**src/rtl/tlp_pkg.sv**
```systemverilog
// Shared TLP decode constants and the Fmt/Type routing function for the TLP demultiplexer.
package tlp_pkg;

  localparam int unsigned FMT_OFF  = 29;
  localparam int unsigned TYPE_OFF = 24;

  localparam logic [4:0] TLP_TYPE_MEM     = 5'b00000;
  localparam logic [4:0] TLP_TYPE_CPL     = 5'b01010;
  localparam logic [1:0] TLP_TYPE_MSG_MSB = 2'b10;

  localparam logic [1:0] PORT_RD  = 2'd0;
  localparam logic [1:0] PORT_WR  = 2'd1;
  localparam logic [1:0] PORT_CPL = 2'd2;
  localparam logic [1:0] PORT_MSG = 2'd3;

  typedef struct packed {
    logic       drop;
    logic [1:0] port;
  } route_t;

  typedef enum logic [1:0] {ST_IDLE, ST_FWD, ST_DROP} state_t;

  function automatic route_t tlp_route(input logic [2:0] fmt, input logic [4:0] typ,
                                       input int unsigned ports);
    route_t r;
    r.drop = 1'b1;
    r.port = PORT_RD;
    if (typ == TLP_TYPE_MEM && fmt[2:1] == 2'b00) begin
      r.drop = 1'b0;
      r.port = PORT_RD;
    end else if (typ == TLP_TYPE_MEM && fmt[2:1] == 2'b01) begin
      r.drop = 1'b0;
      r.port = PORT_WR;
    end else if (typ == TLP_TYPE_CPL && ports >= 3) begin
      r.drop = 1'b0;
      r.port = PORT_CPL;
    end else if (typ[4:3] == TLP_TYPE_MSG_MSB && ports == 4) begin
      r.drop = 1'b0;
      r.port = PORT_MSG;
    end
    return r;
  endfunction

endpackage

```
**src/rtl/tlp_demux_n_fifo.sv**
```systemverilog
// Single-clock FIFO per output channel; a write into a full FIFO is refused even if a read pops that cycle.
module tlp_port_fifo #(
  parameter int unsigned WIDTH = 8,
  parameter int unsigned DEPTH = 4
) (
  input  logic             clk,
  input  logic             rst_n,
  input  logic             i_wr_en,
  input  logic [WIDTH-1:0] i_wr_data,
  input  logic             i_rd_en,
  output logic [WIDTH-1:0] o_rd_data,
  output logic             o_full,
  output logic             o_empty
);
  localparam int unsigned AW = $clog2(DEPTH);

  logic [WIDTH-1:0] r_mem [DEPTH];
  logic [AW-1:0]    r_wr_ptr;
  logic [AW-1:0]    r_rd_ptr;
  logic [AW:0]      r_count;
  logic             w_wr;
  logic             w_rd;

  assign o_full    = (r_count == (AW+1)'(DEPTH));
  assign o_empty   = (r_count == '0);
  assign w_wr      = i_wr_en && !o_full;
  assign w_rd      = i_rd_en && !o_empty;
  // Masked so an empty channel presents all-zero data/header/flags
  assign o_rd_data = o_empty ? '0 : r_mem[r_rd_ptr];

  always_ff @(posedge clk) begin
    if (w_wr) r_mem[r_wr_ptr] <= i_wr_data;
  end

  always_ff @(posedge clk or negedge rst_n) begin
    if (!rst_n) begin
      r_wr_ptr <= '0;
      r_rd_ptr <= '0;
      r_count  <= '0;
    end else begin
      if (w_wr) r_wr_ptr <= r_wr_ptr + 1'b1;
      if (w_rd) r_rd_ptr <= r_rd_ptr + 1'b1;
      case ({w_wr, w_rd})
        2'b10:   r_count <= r_count + 1'b1;
        2'b01:   r_count <= r_count - 1'b1;
        default: r_count <= r_count;
      endcase
    end
  end

endmodule

```
**src/rtl/tlp_demux_n.sv**
```systemverilog
// Routes whole TLPs from one beat stream to PORTS buffered output channels by Fmt/Type.
module tlp_demux_n
  import tlp_pkg::*;
#(
  parameter int unsigned PORTS        = 2,
  parameter int unsigned DOUBLE_WORD  = 32,
  parameter int unsigned HEADER_SIZE  = 4*DOUBLE_WORD,
  parameter int unsigned PAYLOAD_SIZE = 8*DOUBLE_WORD,
  parameter int unsigned FIFO_DEPTH   = 4,
  parameter int unsigned CNT_W        = 16
) (
  input  logic                          clk,
  input  logic                          rst_n,
  input  logic                          enable,
  input  logic [PAYLOAD_SIZE-1:0]       in_data,
  input  logic [HEADER_SIZE-1:0]        in_hdr,
  input  logic                          in_sop,
  input  logic                          in_eop,
  input  logic                          in_valid,
  output logic                          in_ready,
  output logic [PORTS*PAYLOAD_SIZE-1:0] out_data,
  output logic [PORTS*HEADER_SIZE-1:0]  out_hdr,
  output logic [PORTS-1:0]              out_sop,
  output logic [PORTS-1:0]              out_eop,
  output logic [PORTS-1:0]              out_valid,
  input  logic [PORTS-1:0]              out_ready,
  output logic [CNT_W-1:0]              drop_cnt,
  output logic [CNT_W-1:0]              err_cnt
);
  localparam int unsigned FW = HEADER_SIZE + PAYLOAD_SIZE + 2;

  state_t                 r_state;
  state_t                 w_state_nxt;
  logic [1:0]             r_port;
  logic [HEADER_SIZE-1:0] r_hdr;
  logic [CNT_W-1:0]       r_drop_cnt;
  logic [CNT_W-1:0]       r_err_cnt;

  route_t                 w_route;
  logic [PORTS-1:0]       w_full;
  logic [PORTS-1:0]       w_empty;
  logic [PORTS-1:0]       w_wr_en;
  logic [3:0]             w_full_ext;
  logic                   w_idle_ok;
  logic                   w_ready;
  logic                   w_accept;
  logic                   w_new_pkt;
  logic                   w_err;
  logic                   w_fwd_beat;
  logic [1:0]             w_wr_port;
  logic [HEADER_SIZE-1:0] w_wr_hdr;

  assign w_route = tlp_route(in_hdr[HEADER_SIZE-DOUBLE_WORD+FMT_OFF +: 3],
                             in_hdr[HEADER_SIZE-DOUBLE_WORD+TYPE_OFF +: 5], PORTS);
  assign w_full_ext = 4'(w_full);
  assign w_idle_ok  = enable && (w_route.drop || !w_full_ext[w_route.port]);

  // A stray sop inside a packet closes it and is admitted exactly like an idle sop
  always_comb begin
    w_ready = 1'b0;
    case (r_state)
      ST_IDLE: w_ready = w_idle_ok;
      ST_FWD:  w_ready = in_sop ? w_idle_ok : !w_full_ext[r_port];
      ST_DROP: w_ready = in_sop ? w_idle_ok : 1'b1;
      default: w_ready = 1'b0;
    endcase
  end

  assign in_ready   = rst_n && w_ready;
  assign w_accept   = in_valid && in_ready;
  assign w_new_pkt  = w_accept && in_sop;
  assign w_err      = w_accept && (in_sop ? (r_state != ST_IDLE) : (r_state == ST_IDLE));
  assign w_fwd_beat = w_new_pkt ? !w_route.drop : (w_accept && r_state == ST_FWD);
  assign w_wr_port  = in_sop ? w_route.port : r_port;
  assign w_wr_hdr   = in_sop ? in_hdr : r_hdr;

  always_comb begin
    w_state_nxt = r_state;
    if (w_new_pkt)
      w_state_nxt = in_eop ? ST_IDLE : (w_route.drop ? ST_DROP : ST_FWD);
    else if (w_accept && in_eop)
      w_state_nxt = ST_IDLE;
  end

  always_ff @(posedge clk or negedge rst_n) begin
    if (!rst_n) begin
      r_state    <= ST_IDLE;
      r_port     <= '0;
      r_hdr      <= '0;
      r_drop_cnt <= '0;
      r_err_cnt  <= '0;
    end else begin
      r_state <= w_state_nxt;
      if (w_new_pkt) begin
        r_port <= w_route.port;
        r_hdr  <= in_hdr;
      end
      if (w_new_pkt && w_route.drop && r_drop_cnt != '1) r_drop_cnt <= r_drop_cnt + 1'b1;
      if (w_err && r_err_cnt != '1) r_err_cnt <= r_err_cnt + 1'b1;
    end
  end

  assign drop_cnt = r_drop_cnt;
  assign err_cnt  = r_err_cnt;

  for (genvar p = 0; p < PORTS; p++) begin : g_port
    logic [FW-1:0] w_rd_data;

    assign w_wr_en[p] = w_fwd_beat && (w_wr_port == 2'(p));

    tlp_port_fifo #(
      .WIDTH (FW),
      .DEPTH (FIFO_DEPTH)
    ) u_fifo (
      .clk       (clk),
      .rst_n     (rst_n),
      .i_wr_en   (w_wr_en[p]),
      .i_wr_data ({w_wr_hdr, in_data, in_sop, in_eop}),
      .i_rd_en   (out_ready[p]),
      .o_rd_data (w_rd_data),
      .o_full    (w_full[p]),
      .o_empty   (w_empty[p])
    );

    assign out_hdr[p*HEADER_SIZE +: HEADER_SIZE]    = w_rd_data[FW-1 -: HEADER_SIZE];
    assign out_data[p*PAYLOAD_SIZE +: PAYLOAD_SIZE] = w_rd_data[2 +: PAYLOAD_SIZE];
    assign out_sop[p]   = w_rd_data[1];
    assign out_eop[p]   = w_rd_data[0];
    assign out_valid[p] = !w_empty[p];
  end

endmodule

```
**config.mk**
```make
export PLATFORM = asap7
export DESIGN_NAME = tlp_demux_n
export DESIGN_NICKNAME = d
export VERILOG_FILES = /design/src/rtl/tlp_pkg.sv /design/src/rtl/tlp_demux_n_fifo.sv /design/src/rtl/tlp_demux_n.sv
export SDC_FILE = /design/constraint.sdc
export NUM_CORES = 2
export LEC_CHECK = 0
export BUFFER_PORTS_ARGS = -buffer_cell BUFx2_ASAP7_75t_R
export CAP_MARGIN = 40
export CORE_MARGIN = 1.2
export CORE_UTILIZATION = 45
export CORNER = BC
export CTS_BUF_LIST = BUFx4_ASAP7_75t_R BUFx8_ASAP7_75t_R BUFx16f_ASAP7_75t_R
export DETAILED_ROUTE_END_ITERATION = 12
export GPL_ROUTABILITY_DRIVEN = 0
export PLACE_DENSITY = 0.67
export SKIP_CTS_REPAIR_TIMING = 1
export SLEW_MARGIN = 10
export SYNTH_ARGS = -nofsm -noshare
export SYNTH_HDL_FRONTEND = slang
export SYNTH_SLANG_ARGS = --single-unit
```
**constraint.sdc**
```tcl
# times in ps, capacitances in fF
create_clock -name clk -period 253 [get_ports clk]
set_input_delay 25.3 -clock clk [delete_from_list [all_inputs] [get_ports clk]]
set_output_delay 25.3 -clock clk [all_outputs]
set_load 2 [all_outputs]
```
Yosys cells after proc, flatten, opt, wreduce, memory -nomap -nowiden
Memories as Yosys holds them, arrays and structs flattened.
Cells that the tools add are included.
{"block": "totals", "mem_bits_rw": 3088, "output_inout_bits": 807, "wordCells": 98, "register_bits": 178, "inputBits": 392, "mem_count": 2}
{"block": "classes", "n_eq_ne": 12, "n_addsub": 10, "mux": 25, "magnitude_cmp": 2, "reduce_logical": 36}
{"name": "g_port[0].u_fifo.r_mem", "depth": 4, "width": 386, "rd": 1, "rd_ports_with_merged_regs": 0, "wr": 1, "line_no": "tlp_demux_n_fifo.sv:17", "source": "logic [WIDTH-1:0] r_mem [DEPTH];"}
{"name": "g_port[1].u_fifo.r_mem", "depth": 4, "width": 386, "rd": 1, "rd_ports_with_merged_regs": 0, "wr": 1, "line_no": "tlp_demux_n_fifo.sv:17"}
{"operator": "$mux 386", "n": 2}
{"operator": "$mux 128", "n": 1}
{"operator": "$add 16x1->16 const B", "n": 2}
{"operator": "$ne 16x16->1 const B", "n": 2}
{"operator": "$logic_and 1x1->1", "n": 18}
{"operator": "$pmux 3 s2", "n": 2}
{"operator": "$eq 2x1->1 const B", "n": 5}
{"operator": "$mux 1", "n": 10}
{"operator": "$mux 2", "n": 5}
{"operator": "$add 2x1->2 const B", "n": 4}
{"operator": "$reduce_bool 2->1", "n": 4}
{"operator": "$logic_not 1->1", "n": 7}
{"operator": "$add 3x1->3 const B", "n": 2}
{"operator": "$eq 2x2->1 const B", "n": 3}
{"operator": "$eq 3x3->1 const B", "n": 2}
{"operator": "$logic_not 2->1", "n": 3}
{"operator": "$logic_not 3->1", "n": 2}
{"operator": "$lt 2x3->1 const B", "n": 2}
{"operator": "$mux 3", "n": 2}
{"operator": "$sub 3x1->3 const B", "n": 2}
{"operator": "$logic_not 5->1", "n": 1}
{"operator": "$bmux 1 s2", "n": 2}
{"operator": "$pmux 1 s3", "n": 1}
{"operator": "$logic_or 1x1->1", "n": 1}

Depth between registers and ports, before layout
{"block": "logic_depth", "ltp_word": 19, "depth_mapped": 11, "mapped_depth_nobuf": 7}

Hierarchy
Synthesis repeated with hierarchy kept, for this count alone.
{"block": "unflattened", "hier_cells": 17034, "area_unflattened_um2": 2150.740}
{"mod": "tlp_port_fifo at g_port[0].u_fifo", "cells_each": 8069, "instances": 1, "seq_area_each_um2": 452.884, "area_per_inst_um2": 1012.202}
{"mod": "tlp_port_fifo at g_port[1].u_fifo", "cells_each": 8069, "instances": 1, "seq_area_each_um2": 452.884, "area_per_inst_um2": 1011.969}
{"mod": "tlp_demux_n", "cells_each": 896, "instances": 1, "seq_area_each_um2": 61.790, "area_per_inst_um2": 126.569}

Least setup slack after synthesis
OpenSTA, ideal clock, no wires.
{"block": "synth_path", "path_type": "flip-flop to flip-flop", "from": "register g_port[0].u_fifo.r_count[0]", "to": "memory g_port[0].u_fifo.r_mem[3][378] in the netlist's numbering", "n_path_buf": 4, "setup_ps": 15.1, "required_ps": 237.9, "setup_slack_ps": -30.5, "t_arrival_ps": 268.4, "stages_incl_launch_ff": 12, "period_less_slack_ps": 283.5, "cell_sequence": "DFFASRHQNx1 > NAND2x1 > OR3x1 > AND3x1 > OAI21x1 > BUFx2 > OR4x1 > BUFx2 > BUFx2 > BUFx2 > NAND2x1 > OA21x2"}
{"block": "synth_via", "elab_chain_len": 16, "elab_cells_between_ends": 22, "classes_between": "eq/ne (1); mux (10); reduce/logical (11)"}
{"item": "start, declared", "line_no": "tlp_demux_n_fifo.sv:20", "source": "logic [AW:0] r_count;"}
{"item": "start signal, assigned", "line_no": "tlp_demux_n_fifo.sv:44", "source": "2'b10: r_count <= r_count + 1'b1;"}
{"item": "start signal, assigned", "line_no": "tlp_demux_n_fifo.sv:45", "source": "2'b01: r_count <= r_count - 1'b1;"}
{"item": "start signal, assigned", "line_no": "tlp_demux_n_fifo.sv:46", "source": "default: r_count <= r_count;"}
{"item": "$eq 3x3->1 (*)", "line_no": "tlp_demux_n_fifo.sv:24", "source": "assign o_full = (r_count == (AW+1)'(DEPTH));"}
{"item": "$bmux 1 s2", "line_no": "tlp_demux_n.sv:56", "source": "assign w_idle_ok = enable && (w_route.drop || !w_full_ext[w_route.port]);"}
{"item": "$mux 1 (not written as such)", "line_no": "tlp_demux_n.sv:56"}
{"item": "$logic_not 1->1", "line_no": "tlp_demux_n.sv:56"}
{"item": "$logic_or 1x1->1", "line_no": "tlp_demux_n.sv:56"}
{"item": "$logic_and 1x1->1", "line_no": "tlp_demux_n.sv:56"}
{"item": "$mux 1 (on tied branches)", "line_no": "tlp_demux_n.sv:64, tlp_demux_n.sv:63"}
{"item": "$pmux 1 s3", "line_no": "tlp_demux_n.sv:61", "source": "case (r_state)"}
{"item": "$logic_and 1x1->1", "line_no": "tlp_demux_n.sv:69", "source": "assign in_ready = rst_n && w_ready;"}
{"item": "$logic_and 1x1->1", "line_no": "tlp_demux_n.sv:70", "source": "assign w_accept = in_valid && in_ready;"}
{"item": "$logic_and 1x1->1 (on tied branches)", "line_no": "tlp_demux_n.sv:73, tlp_demux_n.sv:71"}
{"item": "$mux 1", "line_no": "tlp_demux_n.sv:73", "source": "assign w_fwd_beat = w_new_pkt ? !w_route.drop : (w_accept && r_state == ST_FWD);"}
{"item": "$logic_and 1x1->1", "line_no": "tlp_demux_n.sv:109", "source": "assign w_wr_en[p] = w_fwd_beat && (w_wr_port == 2'(p));"}
{"item": "$logic_and 1x1->1 (*)", "line_no": "tlp_demux_n_fifo.sv:26", "source": "assign w_wr = i_wr_en && !o_full;"}
{"item": "$mux 1 (*)", "line_no": "tlp_demux_n_fifo.sv:32", "source": "if (w_wr) r_mem[r_wr_ptr] <= i_wr_data;"}
{"item": "$mux 1 (not written as such) (*)", "line_no": "tlp_demux_n_fifo.sv:32"}
{"item": "end, declared", "line_no": "tlp_demux_n_fifo.sv:17"}
Mark *: on every way between the ends. The rest lies on a longest branch, timed or not. The select of a mux whose other input is x is not followed.

Worst setup path after layout
{"block": "layout_path", "from": "register g_port[0].u_fifo.r_rd_ptr[0]", "to": "output out_data[141]"}
{"block": "layout_via", "elab_chain_len": 2}
{"item": "start, declared", "line_no": "tlp_demux_n_fifo.sv:19", "source": "logic [AW-1:0] r_rd_ptr;"}
{"item": "start signal, assigned", "line_no": "tlp_demux_n_fifo.sv:42", "source": "if (w_rd) r_rd_ptr <= r_rd_ptr + 1'b1;"}
{"item": "$mem_v2 4x386"}
{"item": "$mux 386", "line_no": "tlp_demux_n_fifo.sv:29", "source": "assign o_rd_data = o_empty ? '0 : r_mem[r_rd_ptr];"}
{"item": "end, declared", "line_no": "tlp_demux_n.sv:21", "source": "output logic [PORTS*PAYLOAD_SIZE-1:0] out_data,"}
No other way between the ends.

==> metrics.cfg <==
[outcome]
status=finished with violations
violations=setup timing

[worst_setup_path]
critPathArrivalTime_ps=353
endpoint_kind=output pin
worstPathMaxFanout=35
critical_path_class=flip-flop to output pin
start_kind=flip-flop
required_ps=228

[job]
maxCapViolCount=0

[detailed_routing]
drt_iter0_drc=3296
routed-wl-m3_um=28400
vias_per_cell=7.65
drt-pass1-iter-count=6
dr_total_vias=164000
wl_m2_um=21900
wl_um=58600
wl_m4_um=6620
ant_nets=0
drc=0
wl_per_cell_um=2.73

[clocking]
clk_latency_ps=105
path_clk_slew_ps=16
numCtsBuffers=176
clockBufferDepth=4
cts.sinks=3265
cts_tree=done
cts-root-buf=BUFx16f
h-tree-depth=4

[sta]
fin_crit_ps=378
whs_ps=10.1
slew_violations=0
relSlewSlack=0.0836
fmax_ghz=2.64
worst_slack_ps=-125
finalClockSkew_ps=13.8
finalHoldViolCount=0
setup_viol_count_final=4009
rsz0062_at_grt=yes
tightest_slew_ps=293
fin_crit_sh=1.50

[yosys]
yosysWarnings=1
yosysTopAreaCellShare=0.413
seq_area_frac_synth=0.444
synthesis.area_mm2=0.00218
synth_async_sr_flop_share=0.0542
synth-seq-cells=3265
postSynthCellCount=16900
ys_types=31
synth.largest_area_cell=DFFHQNx1
synth_area_leaders=DFFHQNx1, NAND2x1, OA21x2
avgSynthCellArea_um2=0.129
synthFlopType=DFFHQNx1

[min_path]
worst_hold_path_type=input pin to flip-flop

[layout]
n_antenna_cell=0
layout-drive-gt1-share=0.514
syn_to_final_growth_pct=19.4
final_nets=21000
final_cell_mix=NAND2x1, OA21x2, BUFx2
final_common_cell=NAND2x1
postLayoutCellArea_mm2=0.00260

[global_routing]
grt_pass1_wl_um=79500
grt_pass1_vias=129000
grt-ovfl-total=0
grt_max_degree=79
track_usage=0.122

[die]
top_level_ports=1199
start_util=0.452
fp.dieH_um=72.0
core_area_mm2=0.00483
die-area_mm2=0.00519
die_x_um=72.0
rows=257

[power_and_ir_drop]
power_density_mw_per_mm2=26300
power.share.sequential=0.295
p_leak_uw=1.87
power_switching_uw=23900
clkPwrFrac=0.220
swShare=0.350
vdd_drop_max_v=0.0154
p_int_uw=44400
p_comb_frac=0.485

[place]
io_buffers=1198
placed_area_mm2=0.00233
dp_hpwl_um=40200

## critical path, stage by stage, from the launching register on
cell and delay [ps]:
DFFASRHQNx1 47, BUFx6f 19, BUFx6f 34, BUFx6f 22
OA211x2 37, OA21x2 18, BUFx2 16
## state kept, by name (all words and copies together), names as in the netlist
name	count
r_port	1
g_port.u_fifo.r_count	6
r_hdr	128
g_port.u_fifo.r_wr_ptr	4
g_port.u_fifo.r_rd_ptr	4
drop_cnt	16
r_state	2
err_cnt	16
g_port.u_fifo.r_mem	3088
## power groups by stage
stage	sequential [µW]	combinational (µW)	clock, µW
final	20100	33200	15100
after global routing	20100	34300	15700
after CTS	20200	30500	15100
after detailed placement	20800	30400	0
after global placement	20800	30500	0
after floorplan	20800	20100	0
## cell families (layout without fill, tap and decap cells)
family,after synthesis,in the layout,synth area share
flops,3265,3265,0.444
buf+inv,2946,6557,0.0780
simple gates,4986,4986,0.200
other cells,1,177,0.0000201
xor+xnor,36,36,0.00265
compound gates,5693,5693,0.275
## through the flow
step	util	power [µW]	TNS (ps)	cells	setup WS, ps
4_1_cts	0.499	65800	-208874	19100	-151
3_3_place_gp	0.483	51300	-146745	18800	-76.3
2_1_floorplan	-	41000	-37062	17100	-16.0
5_1_grt	0.539	70200	-240806	21500	-135
3_5_place_dp	0.483	51300	-150731	18800	-77.0
6_report	0.539	68400	-190076	21500	-125
## cells in the mapped netlist (2+ instances only)
cell and n:
OR3x1 14, OR4x1 23, OR2x2 8, OAI21x1 9
BUFx4f 7, DFFHQNx1 3088, AOI21x1 3, AO32x1 3
NAND2x1 4639, INVx1 1594, NAND3x1 2, AND4x1 2
BUFx6f 5, BUFx2 1272, AOI221x1 2, OR5x1 6
DFFASRHQNx1 177, AO21x1 235, OA211x2 1548, NOR2x1 264
AND2x2 15, XNOR2x2 36, OA21x2 3863, AO21x2 30
AND3x1 10, BUFx3 67
## routing by layer
metal | part of all wire | global-route usage
M7 | 0 | 0
M4 | 0.11 | 0.0340
M3 | 0.49 | 0.245
M5 | 0.027 | 0.0213
M2 | 0.37 | 0.294
M6 | 0.00017 | 0.0000944
## area by class of cell
type | count | area, µm²
multi-input combinational | 10700 | 1050
fill | 23500 | 2220
timing repair buffer | 4647 | 404
clock buffer | 254 | 69.1
tap | 773 | 22.5
inverter | 1594 | 69.9
clock inverter | 62 | 7.73
sequential | 3265 | 968
tie | 177 | 7.74
## worst paths after layout
check / start / cells past startpoint / end / slack (ps)
worst min register to register: g_port[1].u_fifo.r_mem[1][261] / 2 / g_port[1].u_fifo.r_mem[1][261] / 45
worst min-delay path: in_data[161] / 7 / g_port[1].u_fifo.r_mem[1][163] / 10
max in group asynchronous: rst_n / 7 / r_hdr[75] / 134
worst max-delay path: g_port[0].u_fifo.r_rd_ptr[0] / 6 / out_data[141] / -125
min in group asynchronous: rst_n / 6 / r_hdr[126] / 11
worst max register to register: r_state[0] / 9 / g_port[1].u_fifo.r_mem[0][359] / -69
Note: power is estimated with default switching activity, not from simulation.
